This run uses the ASAP7 PDK with modified .lib files. The gates' delay, capacitance and power values were changed, so the results differ from those of the original ASAP7. The other PDK files (.lef, .gds, wire RC) are unchanged.

**config.mk**
```make
export PLATFORM = asap7
export DESIGN_NAME = hamming_stream_encoder
export DESIGN_NICKNAME = d
export VERILOG_FILES = /design/src/rtl/hamming_stream_encoder.sv
export SDC_FILE = /design/constraint.sdc
export NUM_CORES = 1
export LEC_CHECK = 0
export ABC_AREA = 1
export ABC_CLOCK_PERIOD_IN_PS = 430
export BUFFER_PORTS_ARGS = -buffer_cell BUFx2_ASAP7_75t_R
export CORE_ASPECT_RATIO = 1.5
export CORE_MARGIN = 2.5
export CORE_UTILIZATION = 59
export CORNER = WC
export DETAILED_ROUTE_END_ITERATION = 8
export HOLD_SLACK_MARGIN = 2.0
export PLACE_DENSITY_LB_ADDON = 0.3
export SYNTH_ARGS = -nofsm -noshare
export SYNTH_HDL_FRONTEND = slang
export SYNTH_SLANG_ARGS = --single-unit
export WC_NLDM_LIB_FILES = /design/modified/asap7sc7p5t_AO_RVT_SS_nldm_211120.lib /design/modified/asap7sc7p5t_INVBUF_RVT_SS_nldm_220122.lib /design/modified/asap7sc7p5t_OA_RVT_SS_nldm_211120.lib /design/modified/asap7sc7p5t_SIMPLE_RVT_SS_nldm_211120.lib /design/modified/asap7sc7p5t_SEQ_RVT_SS_nldm_220123.lib
```
**constraint.sdc**
```tcl
# times in ps, capacitances in fF
create_clock -name clk -period 430 [get_ports clk]
set_input_delay 64.5 -clock clk [delete_from_list [all_inputs] [get_ports clk]]
set_output_delay 64.5 -clock clk [all_outputs]
set_load 1 [all_outputs]
```
**src/rtl/hamming_stream_encoder.sv**
```systemverilog
// Streaming Hamming encoder: SEC, or SEC-DED with an appended overall parity bit.
// One-cycle registered encode feeding a 2-entry skid buffer (output register plus
// one skid register), so the input side never sees out_ready combinationally.
// An optional test hook flips one codeword bit of an accepted word after parity
// generation.
module hamming_stream_encoder #(
   parameter  int DATA_W = 16,
   parameter  int SECDED = 0,
   // Smallest P with 2^P >= DATA_W + P + 1, resolved over the legal DATA_W range.
   localparam int P      = (DATA_W + 3 <= 4)  ? 2 :
                           (DATA_W + 4 <= 8)  ? 3 :
                           (DATA_W + 5 <= 16) ? 4 :
                           (DATA_W + 6 <= 32) ? 5 :
                           (DATA_W + 7 <= 64) ? 6 : 7,
   localparam int CODE_W = DATA_W + P + SECDED,
   localparam int EW     = $clog2(CODE_W)
) (
   input  logic              clk,
   input  logic              rst,
   input  logic              in_valid,
   output logic              in_ready,
   input  logic [DATA_W-1:0] data_in,
   input  logic              err_inject,
   input  logic [EW-1:0]     err_pos,
   output logic              out_valid,
   input  logic              out_ready,
   output logic [CODE_W-1:0] data_out,
   output logic [15:0]       word_cnt
);

   // Width of the plain Hamming part (data plus check bits, no overall parity).
   localparam int HAM_W = DATA_W + P;

   logic [CODE_W-1:0] enc_word;
   logic [CODE_W-1:0] flip_mask;
   logic [CODE_W-1:0] out_data;
   logic [CODE_W-1:0] skid_data;
   logic              out_vld;
   logic              skid_vld;
   logic              skid_nxt;
   logic              rdy;
   logic              in_fire;
   logic              out_fire;
   logic              out_free;
   logic [15:0]       cnt;

   // Places payload bits into the non-power-of-two positions (1-indexed), then
   // computes each check bit p(k+1) at position 2^k as the XOR of all
   // data-bearing positions whose position number has bit k set.
   function automatic logic [CODE_W-1:0] encode(input logic [DATA_W-1:0] d);
      logic [CODE_W-1:0] cw;
      logic              par;
      int                j;
      cw = '0;
      j  = 0;
      for (int pos = 1; pos <= HAM_W; pos++) begin
         if ((pos & (pos - 1)) != 0) begin
            cw[pos-1] = d[j];
            j++;
         end
      end
      for (int k = 0; k < P; k++) begin
         par = 1'b0;
         for (int pos = 1; pos <= HAM_W; pos++) begin
            if (((pos & (pos - 1)) != 0) && (((pos >> k) & 1) != 0)) begin
               par ^= cw[pos-1];
            end
         end
         cw[(1 << k) - 1] = par;
      end
      // Overall parity covers the finished SEC word, before any injected error.
      if (SECDED != 0) begin
         cw[CODE_W-1] = ^cw[HAM_W-1:0];
      end
      return cw;
   endfunction

   // A shift past the top of the codeword yields an all-zero mask, so err_pos
   // values at or above CODE_W naturally inject nothing.
   assign flip_mask = err_inject ? (CODE_W'(1) << err_pos) : '0;
   assign enc_word  = encode(data_in) ^ flip_mask;

   assign in_fire  = in_valid & rdy;
   assign out_fire = out_vld & out_ready;
   assign out_free = ~out_vld | out_ready;

   // Skid occupancy after this edge: drains whenever the output register can
   // take a word, fills when an input arrives against a stalled output.
   always_comb begin
      skid_nxt = skid_vld;
      if (out_free) begin
         skid_nxt = 1'b0;
      end else if (in_fire) begin
         skid_nxt = 1'b1;
      end
   end

   // Output register: refilled from the skid entry first to keep word order,
   // otherwise straight from the encoder (also on a simultaneous in/out transfer).
   always_ff @(posedge clk or posedge rst) begin
      if (rst) begin
         out_vld  <= 1'b0;
         out_data <= '0;
      end else if (out_free) begin
         if (skid_vld) begin
            out_vld  <= 1'b1;
            out_data <= skid_data;
         end else if (in_fire) begin
            out_vld  <= 1'b1;
            out_data <= enc_word;
         end else begin
            out_vld  <= 1'b0;
         end
      end
   end

   // Skid register: captures the encoded word when the output is stalled.
   always_ff @(posedge clk or posedge rst) begin
      if (rst) begin
         skid_vld  <= 1'b0;
         skid_data <= '0;
      end else begin
         skid_vld <= skid_nxt;
         if (!out_free && in_fire) begin
            skid_data <= enc_word;
         end
      end
   end

   // Registered ready: low in reset, then tracks skid-empty one edge later.
   always_ff @(posedge clk or posedge rst) begin
      if (rst) begin
         rdy <= 1'b0;
      end else begin
         rdy <= ~skid_nxt;
      end
   end

   // Count of output transfers, free-running with natural 16-bit wrap.
   always_ff @(posedge clk or posedge rst) begin
      if (rst) begin
         cnt <= '0;
      end else if (out_fire) begin
         cnt <= cnt + 16'd1;
      end
   end

   assign in_ready  = rdy;
   assign out_valid = out_vld;
   assign data_out  = out_data;
   assign word_cnt  = cnt;

endmodule

```
**asap7_excerpts/config.mk**
```make
# From asap7/config.mk (excerpt)
# A value set with ?= is a default, which the design's own settings replace.
export DONT_USE_CELLS          = *x1p*_ASAP7* *xp*_ASAP7*
export DONT_USE_CELLS          += SDF* ICG*
export PLACE_DENSITY ?= 0.60
export MIN_ROUTING_LAYER       ?= M2
export MIN_CLK_ROUTING_LAYER   ?= M4
export MAX_ROUTING_LAYER       ?= M7
```
**asap7_excerpts/tech.lef**
```lef
# From asap7/lef/asap7_tech_1x_201209.lef (excerpt)
LAYER M1
  TYPE ROUTING ;
  DIRECTION VERTICAL ;
  PITCH 0.036 ;
  WIDTH 0.018 ;
END M1
LAYER M2
  TYPE ROUTING ;
  DIRECTION HORIZONTAL ;
  WIDTH 0.018 ;
  PITCH 0.045 0.036 ;
END M2
LAYER M3
  TYPE ROUTING ;
  DIRECTION VERTICAL ;
  PITCH 0.036 ;
  WIDTH 0.018 ;
END M3
LAYER M4
  TYPE ROUTING ;
  DIRECTION HORIZONTAL ;
  PITCH 0.048 ;
  WIDTH 0.024 ;
END M4
LAYER M5
  TYPE ROUTING ;
  DIRECTION VERTICAL ;
  PITCH 0.048 ;
  WIDTH 0.024 ;
END M5
LAYER M6
  TYPE ROUTING ;
  DIRECTION HORIZONTAL ;
  PITCH 0.064 ;
  WIDTH 0.032 ;
END M6
LAYER M7
  TYPE ROUTING ;
  DIRECTION VERTICAL ;
  PITCH 0.064 ;
  WIDTH 0.032 ;
  TYPE ROUTING ;
  DIRECTION VERTICAL ;
END M7
# From asap7/lef/asap7sc7p5t_28_R_1x_220121a.lef (excerpt)
SITE asap7sc7p5t
  CLASS CORE ;
  SIZE 0.054 BY 0.270 ;
END asap7sc7p5t
```
**asap7_excerpts/setRC.tcl**
```tcl
# From asap7/setRC.tcl (excerpt)
# Resistance in kohm and capacitance in fF, per um of wire. Final timing uses extracted values instead.
set_layer_rc -layer M2 -resistance 4.62311E-02 -capacitance 1.84542E-01
set_layer_rc -layer M3 -resistance 3.63251E-02 -capacitance 1.53955E-01
set_layer_rc -layer M4 -resistance 2.03083E-02 -capacitance 1.89434E-01
set_layer_rc -layer M5 -resistance 1.93005E-02 -capacitance 1.71593E-01
set_layer_rc -layer M6 -resistance 1.18619E-02 -capacitance 1.76146E-01
set_layer_rc -layer M7 -resistance 1.25311E-02 -capacitance 1.47030E-01
set_wire_rc -signal -resistance 3.23151E-02 -capacitance 1.73323E-01
set_wire_rc -clock -resistance 5.13971E-02 -capacitance 1.44549E-01
```
**asap7_excerpts/modified/cells.lib**
```liberty
/* Modified .lib (not the original ASAP7 values) */
/* An excerpt, not the whole library; the values are the modified ones that the flow read. Cells:
   for some kinds of gate, the type with the most instances after synthesis of the first run. It
   also covers part of the worst setup path after synthesis of the first run. Some of that path's
   arcs have their delay table, with only the index points near the path's slews and loads. Where
   several tables fit an arc's edges, the slowest sets its delay; tables that set no delay on this
   path are left out. Further tables are examples, with their first few index points only. Units and
   nominal conditions, the same in each file, are given once. Everything else is left out. */
/* /design/modified/asap7sc7p5t_AO_RVT_SS_nldm_211120.lib (modified) */
library (asap7sc7p5t_AO_RVT_SS_nldm_211120) {
  delay_model : table_lookup;
  capacitive_load_unit (1,ff);
  leakage_power_unit : "1pW";
  time_unit : "1ps";
  voltage_unit : "1V";
  input_threshold_pct_fall : 50;
  input_threshold_pct_rise : 50;
  nom_voltage : 0.63;
  output_threshold_pct_fall : 50;
  output_threshold_pct_rise : 50;
  slew_lower_threshold_pct_fall : 10;
  slew_lower_threshold_pct_rise : 10;
  slew_upper_threshold_pct_fall : 90;
  slew_upper_threshold_pct_rise : 90;
  lu_table_template (delay_template_7x7_x1) {
    variable_1 : input_net_transition;
    variable_2 : total_output_net_capacitance;
  }
  cell (AOI21x1_ASAP7_75t_R) {
    area : 0.11664;
    leakage_power () {
      value : 759.683;
    }
    pin (Y) {
      direction : output;
      function : "(!A1 * !B) + (!A2 * !B)";
      timing () {
        related_pin : "A1";
        timing_sense : negative_unate;
        timing_type : combinational;
        cell_rise (delay_template_7x7_x1) {
          index_1 ("5, 10");
          index_2 ("0.36, 0.72, 1.44");
          values ( \
            "12.2854, 14.7928, 19.6205", \
            "13.4981, 16.0237, 20.9213" \
          );
        }
      }
    }
    pin (A1) {
      direction : input;
      capacitance : 1.1324;
      rise_capacitance : 1.12289;
      fall_capacitance : 1.1324;
    }
    pin (A2) {
      direction : input;
      capacitance : 0.973887;
      rise_capacitance : 0.973887;
      fall_capacitance : 0.971413;
    }
    pin (B) {
      direction : input;
      capacitance : 1.17298;
      rise_capacitance : 1.17298;
      fall_capacitance : 1.17066;
    }
  }
}
/* /design/modified/asap7sc7p5t_INVBUF_RVT_SS_nldm_220122.lib (modified) */
library (asap7sc7p5t_INVBUF_RVT_SS_nldm_211120) {
  lu_table_template (delay_template_7x7_x1) {
    variable_1 : input_net_transition;
    variable_2 : total_output_net_capacitance;
  }
  cell (BUFx2_ASAP7_75t_R) {
    area : 0.0729;
    pin (Y) {
      direction : output;
      function : "A";
      timing () {
        related_pin : "A";
        timing_sense : positive_unate;
        timing_type : combinational;
        cell_rise (delay_template_7x7_x1) {
          index_1 ("20, 40");
          index_2 ("5.76, 11.52");
          values ( \
            "53.3595, 75.6007", \
            "61.4925, 83.6339" \
          );
        }
      }
    }
    pin (A) {
      direction : input;
      capacitance : 0.531825;
      rise_capacitance : 0.531825;
      fall_capacitance : 0.531694;
    }
  }
  cell (BUFx6f_ASAP7_75t_R) {
    area : 0.1458;
    leakage_power () {
      value : 2489.39;
    }
    pin (Y) {
      direction : output;
      function : "A";
    }
    pin (A) {
      direction : input;
      capacitance : 1.1752;
      rise_capacitance : 1.1752;
      fall_capacitance : 1.17392;
    }
  }
  cell (INVx1_ASAP7_75t_R) {
    area : 0.04374;
    leakage_power () {
      value : 403.08;
    }
    pin (Y) {
      direction : output;
      function : "!A";
      timing () {
        related_pin : "A";
        timing_sense : negative_unate;
        timing_type : combinational;
        cell_rise (delay_template_7x7_x1) {
          index_1 ("5, 10, 20");
          index_2 ("0.72, 1.44");
          values ( \
            "8.2469, 12.1373", \
            "9.71556, 13.6328", \
            "12.6243, 16.6239" \
          );
        }
      }
    }
    pin (A) {
      direction : input;
      capacitance : 0.607704;
      rise_capacitance : 0.607704;
      fall_capacitance : 0.607018;
    }
  }
}
/* /design/modified/asap7sc7p5t_OA_RVT_SS_nldm_211120.lib (modified) */
library (asap7sc7p5t_OA_RVT_SS_nldm_211120) {
  lu_table_template (delay_template_7x7_x1) {
    variable_1 : input_net_transition;
    variable_2 : total_output_net_capacitance;
  }
  cell (OA21x2_ASAP7_75t_R) {
    area : 0.10206;
    leakage_power () {
      value : 1522.36;
    }
    pin (Y) {
      direction : output;
      function : "(A1 * B) + (A2 * B)";
    }
    pin (A1) {
      direction : input;
      capacitance : 0.518135;
      rise_capacitance : 0.513414;
      fall_capacitance : 0.518135;
    }
    pin (A2) {
      direction : input;
      capacitance : 0.548353;
      rise_capacitance : 0.548353;
      fall_capacitance : 0.547566;
    }
    pin (B) {
      direction : input;
      capacitance : 0.536924;
      rise_capacitance : 0.536924;
      fall_capacitance : 0.530802;
    }
  }
  cell (OAI21x1_ASAP7_75t_R) {
    area : 0.11664;
    pin (Y) {
      direction : output;
      function : "(!A1 * !A2) + (!B)";
      timing () {
        related_pin : "B";
        timing_sense : negative_unate;
        timing_type : combinational;
        when : "(!A1 * A2)";
        cell_rise (delay_template_7x7_x1) {
          index_1 ("40, 80");
          index_2 ("0.72, 1.44, 2.88");
          values ( \
            "23.7395, 29.4251, 38.2264", \
            "30.8624, 38.9175, 51.4382" \
          );
        }
        cell_fall (delay_template_7x7_x1) {
          index_1 ("80, 160");
          index_2 ("0.72, 1.44");
          values ( \
            "38.2026, 46.5044", \
            "50.8619, 61.9226" \
          );
        }
      }
    }
    pin (A1) {
      direction : input;
      capacitance : 1.03852;
      rise_capacitance : 1.03852;
      fall_capacitance : 1.02866;
    }
    pin (A2) {
      direction : input;
      capacitance : 0.883111;
      rise_capacitance : 0.883111;
      fall_capacitance : 0.881224;
    }
    pin (B) {
      direction : input;
      capacitance : 1.17924;
      rise_capacitance : 1.17831;
      fall_capacitance : 1.17924;
    }
  }
}
/* /design/modified/asap7sc7p5t_SIMPLE_RVT_SS_nldm_211120.lib (modified) */
library (asap7sc7p5t_SIMPLE_RVT_SS_nldm_211120) {
  lu_table_template (delay_template_7x7_x1) {
    variable_1 : input_net_transition;
    variable_2 : total_output_net_capacitance;
  }
  power_lut_template (power_template_7x7_x1) {
    variable_1 : input_transition_time;
    variable_2 : total_output_net_capacitance;
  }
  cell (AND2x2_ASAP7_75t_R) {
    area : 0.08748;
    leakage_power () {
      value : 1400.25;
    }
    pin (Y) {
      direction : output;
      function : "(A * B)";
    }
    pin (A) {
      direction : input;
      capacitance : 0.456446;
      rise_capacitance : 0.456446;
      fall_capacitance : 0.445897;
    }
    pin (B) {
      direction : input;
      capacitance : 0.500196;
      rise_capacitance : 0.499686;
      fall_capacitance : 0.500196;
    }
  }
  cell (AND3x1_ASAP7_75t_R) {
    area : 0.08748;
    pin (Y) {
      direction : output;
      function : "(A * B * C)";
      timing () {
        related_pin : "A";
        timing_sense : positive_unate;
        timing_type : combinational;
        cell_rise (delay_template_7x7_x1) {
          index_1 ("20, 40, 80");
          index_2 ("1.44, 2.88");
          values ( \
            "32.1135, 39.8926", \
            "36.5533, 44.3262", \
            "43.5218, 51.5174" \
          );
        }
      }
    }
    pin (A) {
      direction : input;
      capacitance : 0.559641;
      rise_capacitance : 0.557987;
      fall_capacitance : 0.559641;
    }
    pin (B) {
      direction : input;
      capacitance : 0.521356;
      rise_capacitance : 0.521356;
      fall_capacitance : 0.512024;
    }
    pin (C) {
      direction : input;
      capacitance : 0.52055;
      rise_capacitance : 0.52055;
      fall_capacitance : 0.509415;
    }
  }
  cell (NAND2x1_ASAP7_75t_R) {
    area : 0.08748;
    leakage_power () {
      value : 642.537;
    }
    pin (Y) {
      direction : output;
      function : "(!A) + (!B)";
      timing () {
        related_pin : "A";
        timing_sense : negative_unate;
        timing_type : combinational;
        cell_rise (delay_template_7x7_x1) {
          index_1 ("5, 10");
          index_2 ("0.72, 1.44, 2.88");
          values ( \
            "17.8135, 23.4619, 34.5208", \
            "19.7702, 25.4671, 36.5719" \
          );
        }
      }
      internal_power () {
        related_pin : "B";
        rise_power (power_template_7x7_x1) {
          index_1 ("5, 10");
          index_2 ("0.72, 1.44");
          values ( \
            "0.179607, 0.185225", \
            "0.172231, 0.179265" \
          );
        }
      }
    }
    pin (A) {
      direction : input;
      capacitance : 0.767666;
      rise_capacitance : 0.767666;
      fall_capacitance : 0.740709;
    }
    pin (B) {
      direction : input;
      capacitance : 0.767289;
      rise_capacitance : 0.767212;
      fall_capacitance : 0.767289;
    }
  }
  cell (NOR2x1_ASAP7_75t_R) {
    area : 0.08748;
    leakage_power () {
      value : 960.296;
    }
    pin (Y) {
      direction : output;
      function : "(!A * !B)";
      timing () {
        related_pin : "A";
        timing_sense : negative_unate;
        timing_type : combinational;
        cell_rise (delay_template_7x7_x1) {
          index_1 ("40, 80");
          index_2 ("2.88, 5.76, 11.52");
          values ( \
            "40.3087, 59.9917, 99.0399", \
            "48.8563, 70.6412, 109.962" \
          );
        }
      }
    }
    pin (A) {
      direction : input;
      capacitance : 1.04363;
      rise_capacitance : 1.01353;
      fall_capacitance : 1.04363;
    }
    pin (B) {
      direction : input;
      capacitance : 1.06078;
      rise_capacitance : 1.06078;
      fall_capacitance : 1.05886;
    }
  }
  cell (OR2x2_ASAP7_75t_R) {
    area : 0.08748;
    leakage_power () {
      value : 806.19;
    }
    pin (Y) {
      direction : output;
      function : "(A) + (B)";
      timing () {
        related_pin : "A";
        timing_sense : positive_unate;
        timing_type : combinational;
        cell_rise (delay_template_7x7_x1) {
          index_1 ("5, 10");
          index_2 ("1.44, 2.88");
          values ( \
            "24.3843, 29.3443", \
            "26.1446, 31.0999" \
          );
        }
      }
    }
    pin (A) {
      direction : input;
      capacitance : 0.392618;
      rise_capacitance : 0.385654;
      fall_capacitance : 0.392618;
    }
    pin (B) {
      direction : input;
      capacitance : 0.404061;
      rise_capacitance : 0.404061;
      fall_capacitance : 0.403226;
    }
  }
  cell (TIEHIx1_ASAP7_75t_R) {
    area : 0.04374;
    leakage_power () {
      value : 0.812534;
    }
    pin (H) {
      direction : output;
      function : "1";
    }
  }
  cell (XOR2x2_ASAP7_75t_R) {
    area : 0.16038;
    leakage_power () {
      value : 1744.51;
    }
    pin (Y) {
      direction : output;
      function : "(A * !B) + (!A * B)";
      timing () {
        related_pin : "A";
        timing_sense : positive_unate;
        timing_type : combinational;
        when : "!B";
        cell_rise (delay_template_7x7_x1) {
          index_1 ("5, 10");
          index_2 ("1.44, 2.88");
          values ( \
            "40.1718, 47.5969", \
            "41.9431, 49.3524" \
          );
        }
      }
      internal_power () {
        related_pin : "B";
        when : "!A";
        rise_power (power_template_7x7_x1) {
          index_1 ("5, 10");
          index_2 ("1.44, 2.88, 5.76");
          values ( \
            "0.23324, 0.240374, 0.248392", \
            "0.231808, 0.238655, 0.246738" \
          );
        }
      }
    }
    pin (A) {
      direction : input;
      capacitance : 0.8642;
      rise_capacitance : 0.799177;
      fall_capacitance : 0.8642;
    }
    pin (B) {
      direction : input;
      capacitance : 0.919179;
      rise_capacitance : 0.919179;
      fall_capacitance : 0.911015;
    }
  }
}
/* /design/modified/asap7sc7p5t_SEQ_RVT_SS_nldm_220123.lib (modified) */
library (asap7sc7p5t_SEQ_RVT_SS_nldm_220123) {
  lu_table_template (delay_template_7x7) {
    variable_1 : input_net_transition;
    variable_2 : total_output_net_capacitance;
  }
  power_lut_template (passive_power_template_7x1) {
    variable_1 : input_transition_time;
  }
  cell (DFFASRHQNx1_ASAP7_75t_R) {
    area : 0.37908;
    leakage_power () {
      value : 2322.55;
    }
    pin (QN) {
      direction : output;
      function : "IQN";
      timing () {
        related_pin : "CLK";
        timing_sense : non_unate;
        timing_type : rising_edge;
        cell_fall (delay_template_7x7) {
          index_1 ("5, 10");
          index_2 ("1.44, 2.88");
          values ( \
            "111.226, 128.829", \
            "113.524, 131.13" \
          );
        }
      }
    }
    pin (CLK) {
      direction : input;
      capacitance : 0.308127;
      rise_capacitance : 0.308127;
      fall_capacitance : 0.307711;
      internal_power () {
        when : "(!D * !RESETN * !SETN * !QN)";
        rise_power (passive_power_template_7x1) {
          index_1 ("5, 10, 20");
          values ( \
            "0.322647, 0.320258, 0.316473" \
          );
        }
      }
    }
    pin (D) {
      direction : input;
      capacitance : 0.374746;
      rise_capacitance : 0.374746;
      fall_capacitance : 0.370402;
    }
    pin (RESETN) {
      direction : input;
      capacitance : 0.499858;
      rise_capacitance : 0.499858;
      fall_capacitance : 0.497757;
    }
    pin (SETN) {
      direction : input;
      capacitance : 0.728751;
      rise_capacitance : 0.728751;
      fall_capacitance : 0.728389;
    }
    ff (IQN,IQNN) {
      clear : "!SETN";
      clocked_on : "CLK";
      next_state : "!D";
      preset : "!RESETN";
    }
  }
}
```
(results with the modified .lib)
# --- Yosys cells after proc, flatten, opt, wreduce, memory -nomap -nowiden ---
# Index checks and enable logic that the tools add are counted.
totals:
  reg_bits: 61
  inputBits: 26
  output_inout_bits: 39
  word_cells: 60
classes:
  addsub: 1
  shift: 1
  muxes: 7
  n_bitwise: 41
  n_reduce_logical: 4
ops:
  columns: ["cell", "n"]
  rows:
  - ["21-bit two-way mux", 3]
  - ["1-bit XOR", 35]
  - ["1-bit by 5-bit left shift with 21-bit output, first input constant", 1]
  - ["21-bit XOR", 1]
  - ["16-bit by 1-bit adder with 16-bit output, second input constant", 1]
  - ["1-bit two-way mux", 4]
  - ["1-bit AND", 2]
  - ["1-bit inverter", 2]
  - ["2-bit AND reduction", 1]
  - ["2-bit nonzero test", 1]
  - ["1-bit logical AND", 1]
  - ["1-bit logical NOT", 1]
  - ["1-bit OR", 1]

# --- Longest topological paths before layout ---
# Gate-level depths: netlist of the first run.
depth:
  word_depth: 12
  mapped_depth: 10
  ltp_nobuf: 9

# --- Worst setup path before layout of the first run ---
# Ideal clock, no wire load.
synth_path:
  kind: "flip-flop to flip-flop"
  from: "register out_vld (netlist: out_valid)"
  to: "register skid_data[15]"
  setup_ps: 51.6
  arrival_ps: 358.9
  required_time_ps: 378.4
  path_slack_ps: 19.5
  stages_incl_launch_ff: 6
  path_buffers: 1
  synth_period_minus_slack_ps: 410.5
  path_cell_list: "DFFASRHQNx1 NOR2x1 AND3x1 BUFx2 OAI21x1 OAI21x1"
synth_between:
  elab_chain_cells: 4
synth_rtl:
  columns: ["element", "line", "rtl"]
  rows:
  - ["start: declaration", "38", "logic out_vld;"]
  - ["start signal: assignment", "102", "out_vld <= 1'b0;"]
  - ["start signal: assignment", "106", "out_vld <= 1'b1;"]
  - ["start signal: assignment", "109", "out_vld <= 1'b1;"]
  - ["1-bit inverter", "85", "assign out_free = ~out_vld | out_ready;"]
  - ["1-bit OR", "85", null]
  - ["1-bit logical NOT", "124", "if (!out_free && in_fire) begin"]
  - ["1-bit logical AND", "124", null]
  - ["end signal: assignment", "125", "skid_data <= enc_word;"]
  - ["end: declaration", "37", "logic [CODE_W-1:0] skid_data;"]
# No other way between the ends.
# A chain may end at the register's enable or synchronous reset.

# --- Worst setup path after layout of the first run ---
layout_path:
  from: "register cnt[1] (netlist: word_cnt[1])"
  to: "register cnt[11] (netlist: word_cnt[11])"
layout_between:
  elab_chain_cells: 1
layout_rtl:
  columns: ["element", "line", "rtl"]
  rows:
  - ["start: declaration", "45", "logic [15:0] cnt;"]
  - ["start signal: assignment", "144", "cnt <= cnt + 16'd1;"]
  - ["16-bit by 1-bit adder with 16-bit output", "144", null]
# No other way between the ends.

# --- Use of the excerpt's cells after synthesis of the first run ---
synth_cells_by_type:
  columns: ["cell_type", "n", "total_area_um2"]
  rows:
  - ["DFFASRHQNx1", 61, 23.124]
  - ["INVx1", 58, 2.537]
  - ["NAND2x1", 47, 4.112]
  - ["NOR2x1", 41, 3.587]
  - ["AND2x2", 39, 3.412]
  - ["XOR2x2", 33, 5.293]
  - ["AND3x1", 32, 2.799]
  - ["OA21x2", 24, 2.449]
  - ["AOI21x1", 18, 2.100]
  - ["BUFx6f", 7, 1.021]
  - ["BUFx2", 7, 0.510]
  - ["OAI21x1", 6, 0.700]
  - ["OR2x2", 5, 0.437]
  - ["TIEHIx1", 1, 0.044]
  - ["other types (16)", 72, 8.661]
  - ["all cells", 451, 60.784]

# --- Worst setup path after synthesis of the first run, arc by arc ---
# Ideal clock, no wire load.
synth_path_start:
  kind: "flip-flop to flip-flop"
  launch_clk_at_ps: 0.0
synth_arcs:
  columns: ["cell_type", "arc", "edge_in_out", "in_slew_ps", "fanout", "output_load_fF", "cell_delay_ps", "out_arrival_ps"]
  rows:
  - ["DFFASRHQNx1", "CLK to QN", "rise to fall", 0.0, 2, 2.21, 118.3, 118.3]
  - ["NOR2x1", "A to Y", "fall to rise", 65.7, 3, 3.12, 47.5, 165.8]
  - ["AND3x1", "A to Y", "rise to rise", 61.6, 5, 2.74, 47.4, 213.2]
  - ["BUFx2", "A to Y", "rise to rise", 36.6, 10, 10.25, 77.4, 290.6]
  - ["OAI21x1", "B to Y", "rise to fall", 92.5, 1, 1.18, 45.8, 336.4]
  - ["OAI21x1", "B to Y", "fall to rise", 49.9, 1, 0.37, 22.5, 358.9]
synth_path_end:
  arrival_ps: 358.9
  required_time_ps: 378.4
  path_slack_ps: 19.5

(results with the modified .lib)
==> flow_metrics.py, run 1 <==
metrics = {
    "outcome": {
        "run_status": "complete, no violations",
    },
    "critical_path": {
        "endpoint": "word_cnt[11]",
        "rrSetupSlack_ps": 14,
        "ff_to_ff_end": "word_cnt[11]",
        "cp_num_cells": 9,
        "reg2reg_path_depth": 9,
        "crit_start": "word_cnt[1]",
        "path_buf_inv": 2,
        "crit_path_cell_trace": "INVx2, AND3x1, AND3x1, AND3x1, AND2x4, AND3x4, AND2x2, INVx1, AOI21x1",
        "critPathArrivalTime_ps": 485,
        "timing.critical_path.mode_cell": "AND3x1",
        "critPathSlowestCell": "DFFASRHQNx1",
        "worst_setup_path_start_kind": "flip-flop",
        "slowest_delay_ps": 123,
        "worst-setup-path-type": "reg -> reg",
        "cp_data_required_time_ps": 499,
        "r2r_start": "word_cnt[1]",
        "timing.critical_path.to_type": "flip-flop",
        "worst_path_dominant_cell_family": "simple AND/OR/NAND/NOR gates",
        "critical_path_peak_fanout": 5,
    },
    "sta": {
        "timing.slew.headroom_pct": 15.9,
        "report.final.setup_viol": 0,
        "fin_setup_tns_ps": 0,
        "timing_max_transition_violations_final": 0,
        "finalClockSkew_ps": 5.79,
        "min_period_over_period_pct": 96.7,
        "holdWs_ps": 5.00,
        "max_slew.worst_pin.slew_ps": 269,
        "grt_setup_unrepaired": "no",
        "hold_vio_cnt_final": 0,
        "period_minus_slack_ps": 416,
        "max_fclk_ghz": 2.41,
    },
    "synthesis": {
        "synth-main-ff-cell": "DFFASRHQNx1",
        "synth_top_area_cell": "DFFASRHQNx1",
        "synth_warnings": 1,
        "most_common_cell_in_the_netlist": "DFFASRHQNx1",
        "ys_async_sr_fraction_pct": 100,
        "ys_seq_elements": 61,
        "synth.area.top_cells": "DFFASRHQNx1 (38%), XOR2x2 (8.7%), NAND2x1 (6.8%)",
        "post_synth_instance_area_um2": 60.8,
        "post_synth_num_cell_types": 30,
        "netlist_top_cells_count": "DFFASRHQNx1 (61), INVx1 (58), NAND2x1 (47), NOR2x1 (41), AND2x2 (39)",
        "syn_avg_cell_area_um2": 0.135,
        "synth_largest_type_area_fraction_pct": 38.0,
        "postSynthCellCount": 451,
        "sequential_fraction_of_the_synthesis_area_pct": 38.0,
    },
    "finish": {
        "layout.nets": 606,
        "final_design_area_no_fill_um2": 71.6,
        "antenna_cells": 0,
        "area_delta_synth_final_pct": 17.8,
        "drive_above_1_share_pct": 36.8,
    },
    "drt": {
        "drtPass1Iterations": 3,
        "via_count": 4055,
        "routed_wl_mm": 1.15,
        "routedWlPerCell_um": 1.70,
        "drt_iter0_markers": 99,
        "drc": 0,
        "residual_antenna_violating_net_count_after_detailed_routing": 0,
        "vias_per_cell": 6.01,
    },
    "clock_network": {
        "clock_sinks": 61,
        "cts_root_buffer": "BUFx4",
        "cts_tree": "built",
        "tritoncts.num_buffers": 9,
        "worst_skew_pair.late_latency_ps": 105,
        "clk_pin_slew_ps": 32,
        "cts_hold_bufs": 0,
        "cts_resized": 0,
        "max-clock-path-buffers": 2,
        "post_cts.repair.setup_buffers": 0,
        "cts_htree_levels": 3,
    },
    "grt": {
        "grt_overflow": 0,
        "maximum_number_of_pins_on_one_net_before_global_route_repair": 62,
        "grt_pass1_wl_mm": 1.86,
        "global_route.usage.total_pct": 6.07,
        "first_global_vias": 3866,
    },
    "power": {
        "ir_drop_mv": 2.47,
        "power_frac_clock_pct": 15.9,
        "power_per_cell_area_nw_per_um2": 8040,
        "combPwrFrac_pct": 37.0,
        "total_switching_power_w": 0.000147,
        "power.share.sequential_pct": 47.1,
        "cellLeakagePower_nw": 370,
        "internal-power_w": 0.000428,
        "sw_frac_of_total_pct": 25.6,
    },
    "place": {
        "half_perimeter_wire_length_after_detailed_placement_um": 949,
        "number_of_port_buffers": 64,
        "postPlaceCellArea_um2": 69.9,
        "gp_congestion": 0.548,
    },
    "floorplanning": {
        "chipWidth_um": 13.3,
        "die-area_um2": 232,
        "io_pins": 65,
        "core.rowCount": 45,
        "initial_core_utilization_pct": 61.0,
        "fp.coreArea_um2": 99.7,
        "chipHeight_um": 17.4,
    },
    "job": {
        "cap_violations": 0,
    },
    "worst_hold_path": {
        "type_of_the_tightest_min_delay_check": "in -> async",
    },
}
## cell usage in the layout, fill, tap and decap left out, types with 2 or more instances in the layout
cell,instances
BUFx2,70
DFFASRHQNx1,61
TIEHIx1,61
INVx1,57
NAND2x1,47
NOR2x1,41
AND2x2,39
XOR2x2,33
AND3x1,32
OA21x2,24
AOI21x1,18
AO21x1,18
AOI22x1,17
BUFx4,9
XNOR2x2,8
INVx2,6
AND4x1,6
OAI21x1,6
OR2x2,5
BUFx5,5
NAND2x2,4
NOR2x2,3
BUFx4f,3
OR3x1,2
INVx3,2
NAND3x1,2
## state kept, by name, summed over array words and instances (netlist names)
signal and cells:
word_cnt 16, in_ready 1, skid_vld 1, out_valid 1
skid_data 21, data_out 21
## power by group through the flow
stage	clock network [W]	registers (W)	logic, W
floorplan	0	0.000273	0.000171
global placement	0	0.000275	0.000210
detailed placement	0	0.000276	0.000213
CTS	0.0000926	0.000272	0.000214
global route	0.0000975	0.000273	0.000224
finish	0.0000916	0.000271	0.000213
## cell families (layout without fill, tap and decap cells)
group           after synthesis  count (layout)  synth area share (%)
flops                        61              61                  38.0
simple gates                184             184                  27.9
other cells                   1              61                0.0720
compound gates               84              84                  15.5
xor+xnor                     42              42                  11.1
buf+inv                      79             153                  7.44
## routing by layer
metal	vias to the layer above	share of wire (%)	GRT usage (%)	wire length, µm
M1	1624	-	-	-
M2	2219	35	11.8	397
M3	188	54	13.5	617
M4	24	9.5	2.27	109
M5	0	1.9	1.65	22
M6	0	0	0	0
M7	-	0	0	0
## metrics by stage
step | worst slack [ps] | instances | utilization (%) | total power (W)
floorplan | 19.5 | 511 | - | 0.000444
global placement | 26.3 | 658 | 70.1 | 0.000486
detailed placement | 17.4 | 658 | 70.1 | 0.000489
CTS | 13.3 | 674 | 71.7 | 0.000578
global route | 0.758 | 675 | 71.8 | 0.000595
finish | 14.3 | 675 | 71.8 | 0.000576
## layout make-up
cell class	instances	area, µm²
clock buffers	15	1.57
repair buffers	73	5.53
well taps	90	2.62
flip-flops and latches	61	23.1
multi-input cells	310	33.1
tie cells	61	2.67
inverters	64	2.92
clock inverters	1	0.0729
fillers	530	28.1
## how the worst min path moves through the flow
| stage | start | endpoint | cells past startpoint |
|---|---|---|---|
| after global placement | data_out[6] | data_out[6] | 1 |
| after global routing | rst | data_out[2] | 2 |
| after floorplan | out_ready | out_valid | 3 |
| after detailed placement | data_out[16] | data_out[16] | 1 |
| after CTS | rst | word_cnt[10] | 2 |
| final | rst | word_cnt[10] | 2 |
Power figures use the tool's default switching activity.
==> inputs of run 2 (changes only) <==
- BUFFER_PORTS_ARGS: -buffer_cell BUFx2_ASAP7_75t_R -> unset
- CORE_UTILIZATION: 59 -> 60
- DONT_BUFFER_PORTS: unset -> 1
(results with the modified .lib)
==> run 2 against run 1 <==
Sequential cell count is the same; clock-buffer cell count is the same; register-to-register slack lost 2 ps; via count shrank 3.2%; die area shrank 1.1%; power shrank 3.4%; sequential share of layout area grew 1.4 points; critical endpoint is now skid_data[12].
==> flow_metrics.py, run 2 (synthesis results as in run 1) <==
metrics = {
    "clock_network": {
        "clk_pin_slew_ps": 33,
        "clock_sinks": 61,
        "cts_tree": "built",
        "max-clock-path-buffers": 2,
        "post_cts.repair.setup_buffers": 0,
        "tritoncts.num_buffers": 9,
        "cts_resized": 0,
        "cts_htree_levels": 3,
        "cts_root_buffer": "BUFx4",
        "worst_skew_pair.late_latency_ps": 107,
    },
    "floorplanning": {
        "chipWidth_um": 13.2,
        "fp.coreArea_um2": 96.9,
        "core.rowCount": 44,
        "io_pins": 65,
        "initial_core_utilization_pct": 62.7,
        "chipHeight_um": 17.3,
        "die-area_um2": 229,
    },
    "power": {
        "total_switching_power_w": 0.000140,
        "power.share.sequential_pct": 48.9,
        "power_frac_clock_pct": 17.6,
        "ir_drop_mv": 2.32,
        "sw_frac_of_total_pct": 25.1,
        "internal-power_w": 0.000416,
        "power_per_cell_area_nw_per_um2": 8110,
        "cellLeakagePower_nw": 349,
        "combPwrFrac_pct": 33.5,
    },
    "grt": {
        "maximum_number_of_pins_on_one_net_before_global_route_repair": 62,
        "first_global_vias": 3673,
        "grt_overflow": 0,
        "grt_pass1_wl_mm": 1.83,
        "global_route.usage.total_pct": 6.10,
    },
    "sta": {
        "min_period_over_period_pct": 97.1,
        "fin_setup_tns_ps": 0,
        "max_slew.worst_pin.slew_ps": 264,
        "hold_vio_cnt_final": 0,
        "finalClockSkew_ps": 6.52,
        "timing.slew.headroom_pct": 17.6,
        "report.final.setup_viol": 0,
        "max_fclk_ghz": 2.40,
        "grt_setup_unrepaired": "no",
        "period_minus_slack_ps": 417,
        "timing_max_transition_violations_final": 0,
    },
    "finish": {
        "area_of_the_multi_input_gates_um2": 33.1,
        "seqCellArea_um2": 23.1,
        "drive_above_1_share_pct": 32.0,
        "final_design_area_no_fill_um2": 68.6,
        "fillCellCount": 515,
        "layout.cells.most_common_list": "DFFASRHQNx1 (61), TIEHIx1 (61), INVx1 (57)",
        "antenna_cells": 0,
        "area_delta_synth_final_pct": 12.9,
        "layout.nets": 565,
    },
    "critical_path": {
        "cp_data_required_time_ps": 504,
        "worst-setup-path-type": "reg -> reg",
        "worst_setup_path_start_kind": "flip-flop",
        "timing.critical_path.to_type": "flip-flop",
        "r2r_start": "out_valid",
        "crit_start": "out_valid",
        "critical_path_peak_fanout": 12,
        "critPathArrivalTime_ps": 492,
    },
    "place": {
        "gp_congestion": 0.557,
        "number_of_port_buffers": 0,
        "postPlaceCellArea_um2": 65.5,
        "half_perimeter_wire_length_after_detailed_placement_um": 933,
    },
    "outcome": {
        "run_status": "complete, no violations",
    },
    "worst_hold_path": {
        "type_of_the_tightest_min_delay_check": "in -> reg",
        "holdCritStartpoint": "data_in[0]",
    },
    "drt": {
        "drt_iter0_markers": 107,
        "routed_wl_mm": 1.16,
        "routedWlPerCell_um": 1.84,
        "via_count": 3924,
        "drc": 0,
        "drtPass1Iterations": 4,
        "residual_antenna_violating_net_count_after_detailed_routing": 0,
        "vias_per_cell": 6.21,
    },
    "job": {
        "cap_violations": 0,
    },
}
==> run 2: path summary, 6_finish.rpt <==
| check | to | slack [ps] | cells past startpoint |
|---|---|---|---|
| min | skid_data[2] | 8 | 2 |
| max reg2reg | skid_data[12] | 13 | 4 |
| max | skid_data[12] | 13 | 4 |
| min in group asynchronous | word_cnt[11] | 8 | 2 |
| max in group asynchronous | data_out[18] | 352 | 2 |
| min reg2reg | data_out[11] | 101 | 1 |
==> run 2: routing by layer <==
layer | up-vias | track usage [%] | wire, µm
M2 | 2141 | 11.0 | 369
M7 | - | 0 | 0
M4 | 35 | 4.05 | 152
M5 | 0 | 1.76 | 33
M1 | 1543 | - | -
M3 | 205 | 12.9 | 605
M6 | 0 | 0 | 0
==> run 2: area by class of cell <==
cell class	instances	area share [%]
Timing Repair Buffer	32	3.68
Inverter	64	4.25
Clock inverter	1	0.106
Sequential cell	61	33.7
Tie cell	61	3.89
Clock buffer	15	2.42
Tap cell	88	3.74
Multi-Input combinational cell	310	48.2
==> run 2: per-stage QoR <==
step | hold WS [ps] | util [%] | total power (W) | worst slack, ps | cells
after floorplan | 95.1 | - | 0.000444 | 19.5 | 511
after global placement | 99.6 | 67.6 | 0.000459 | 31.3 | 597
after detailed placement | 100 | 67.6 | 0.000462 | 19.1 | 597
after CTS | 2.04 | 70.0 | 0.000558 | 14.0 | 621
after global routing | 2.28 | 70.8 | 0.000574 | 3.31 | 632
final | 7.84 | 70.8 | 0.000556 | 12.5 | 632
==> run 2: power by group through the flow <==
| stage | clock, W | combinational [W] | sequential (W) |
|---|---|---|---|
| after floorplan | 0 | 0.000171 | 0.000273 |
| after global placement | 0 | 0.000183 | 0.000276 |
| after detailed placement | 0 | 0.000185 | 0.000277 |
| after CTS | 0.0000985 | 0.000187 | 0.000272 |
| after global routing | 0.000103 | 0.000197 | 0.000274 |
| final | 0.0000977 | 0.000186 | 0.000272 |
==> run 2: critical path: stages (launching register included) <==
cell,delay (ps)
DFFASRHQNx1,138
NOR2x1,52
AND3x1,59
BUFx2,88
AO21x1,45
==> run 2: repair_timing <==
action,CTS,global route
hold endpoints to repair,70,11
hold buffers,8,11
endpoints found under the setup margin,0,0
==> inputs of run 3 (changes only) <==
- CAP_MARGIN: unset -> 30
- CORE_UTILIZATION: 60 -> 62
(results with the modified .lib)
==> run 3 against run 2 <==
Wire length grew 1.5%; fmax decreased by 0.50%; critical path depth grew 1; clock skew increased by 0.21 ps; non-clock buffer count decreased by 1; die area decreased by 2.2%; register-to-register slack lost 2 ps; via count increased by 0.84%; global-route usage is 0.16 points higher; combinational power barely moved; final area decreased by 0.19%; setup slack lost 2.1 ps.
==> flow_metrics.py, run 3 (synthesis results as in run 1) <==
metrics = {
    "outcome": {
        "run_status": "complete, no violations",
    },
    "place": {
        "number_of_port_buffers": 0,
        "half_perimeter_wire_length_after_detailed_placement_um": 948,
        "detailedPlace.worstSlack_ps": 15.4,
        "placedCellCount": 595,
        "gp_congestion": 0.552,
    },
    "floorplanning": {
        "chipWidth_um": 13.1,
        "io_pins": 65,
        "chipHeight_um": 17.1,
        "fp.coreArea_um2": 95.6,
        "core.rowCount": 44,
        "initial_core_utilization_pct": 63.6,
        "die-area_um2": 224,
    },
    "drt": {
        "routedWlPerCell_um": 1.87,
        "via_count": 3957,
        "vias_per_cell": 6.28,
        "dr_wl_m4_um": 170,
        "drc": 0,
        "drt_iter0_markers": 87,
        "routed_wl_mm": 1.18,
        "wl_m3_um": 610,
        "residual_antenna_violating_net_count_after_detailed_routing": 0,
        "routedLengthm2_um": 361,
        "drtPass1Iterations": 3,
    },
    "clock_network": {
        "cts_tree": "built",
        "cts_root_buffer": "BUFx4",
        "cts_htree_levels": 3,
        "clk_pin_slew_ps": 32,
        "worst_skew_pair.late_latency_ps": 107,
        "max-clock-path-buffers": 2,
        "tritoncts.num_buffers": 9,
        "cts_resized": 0,
        "clock_sinks": 61,
    },
    "critical_path": {
        "cp_data_required_time_ps": 495,
        "worst_setup_path_start_kind": "flip-flop",
        "worst-setup-path-type": "reg -> reg",
        "timing.critical_path.to_type": "flip-flop",
        "critical_path_peak_fanout": 18,
        "critPathArrivalTime_ps": 484,
    },
    "sta": {
        "max_slew.worst_pin.slew_ps": 264,
        "max_fclk_ghz": 2.38,
        "min_period_over_period_pct": 97.6,
        "finalClockSkew_ps": 6.73,
        "period_minus_slack_ps": 420,
        "timing_max_transition_violations_final": 0,
        "fin_setup_tns_ps": 0,
        "timing.slew.headroom_pct": 17.6,
        "hold_vio_cnt_final": 0,
        "setup_ws_ps": 10.5,
        "report.final.setup_viol": 0,
        "grt_setup_unrepaired": "no",
    },
    "finish": {
        "layout.cells.most_common_list": "DFFASRHQNx1 (61), TIEHIx1 (61), INVx1 (57)",
        "drive_above_1_share_pct": 31.7,
        "layoutNonFillerInstCount": 630,
        "layout.nets": 564,
        "seqCellArea_um2": 23.1,
        "area_of_the_multi_input_gates_um2": 33.1,
        "final_core_utilization_pct": 71.7,
        "antenna_cells": 0,
        "fillCellCount": 474,
        "area_delta_synth_final_pct": 12.7,
    },
    "grt": {
        "grt_pass1_wl_mm": 1.81,
        "maximum_number_of_pins_on_one_net_before_global_route_repair": 62,
        "grt_overflow": 0,
        "global_route.usage.total_pct": 6.26,
        "first_global_vias": 3744,
    },
    "power": {
        "cellLeakagePower_nw": 348,
        "ir_drop_mv": 2.44,
        "power_per_cell_area_nw_per_um2": 8090,
    },
    "worst_hold_path": {
        "type_of_the_tightest_min_delay_check": "in -> async",
    },
    "job": {
        "cap_violations": 0,
    },
}
[run 3: cell types whose count changed in the layout (fill, tap and decap cells not counted), sizes merged]
| cell | previous run | this run |
|---|---|---|
| BUF | 47 | 45 |
[run 3: critical path: stages, from the launching register on]
cell and delay (ps):
DFFASRHQNx1 133, NOR2x1 50, NOR2x2 54, BUFx6f 61, OA21x2 51, AOI22x1 23
[run 3: timing repair]
item	CTS	global route
hold buffers	9	11
setup buffers	0	0
endpoints found under the hold margin	71	11
[run 3: area by class of cell]
| class | instances | area share, % |
|---|---|---|
| clock inverters | 1 | 0.106 |
| repair buffers | 31 | 3.60 |
| flip-flops and latches | 61 | 33.8 |
| tie cells | 61 | 3.90 |
| clock buffers | 14 | 2.32 |
| well taps | 88 | 3.75 |
| inverters | 64 | 4.26 |
| multi-input cells | 310 | 48.3 |
[run 3: where the power goes]
part | internal (W) | leakage [nW] | switching, W | total [W]
clock | 0.0000573 | 12.5 | 0.0000369 | 0.0000943
combinational | 0.000109 | 250 | 0.0000795 | 0.000188
sequential | 0.000249 | 84.9 | 0.0000229 | 0.000272
[run 3: final timing paths]
check,startpoint,endpoint,slack [ps],cells after the start
max in group asynchronous,rst,skid_data[9],353,2
worst min register to register,data_out[13],data_out[13],102,1
worst max register to register,out_valid,data_out[2],10,5
worst min-delay path,rst,word_cnt[10],4,2
min in group clk,out_ready,word_cnt[4],15,3
worst max-delay path,out_valid,data_out[2],10,5
[run 3: stage by stage]
stage	power [W]	hold WS, ps	instance area, µm²
2_1_floorplan	0.000444	95.1	63.4
3_3_place_gp	0.000459	98.0	65.4
3_5_place_dp	0.000463	100	65.4
4_1_cts	0.000556	2.50	67.7
5_1_grt	0.000573	5.14	68.5
6_report	0.000554	3.65	68.5
[run 3: routing by layer]
metal / GRT usage (%) / part of all wire [%] / vias up
M3: 13.2 / 52 / 229
M1: - / - / 1540
M7: 0 / 0 / -
M6: 0 / 0 / 0
M2: 11.3 / 31 / 2151
M4: 4.21 / 14 / 37
M5: 1.75 / 2.9 / 0
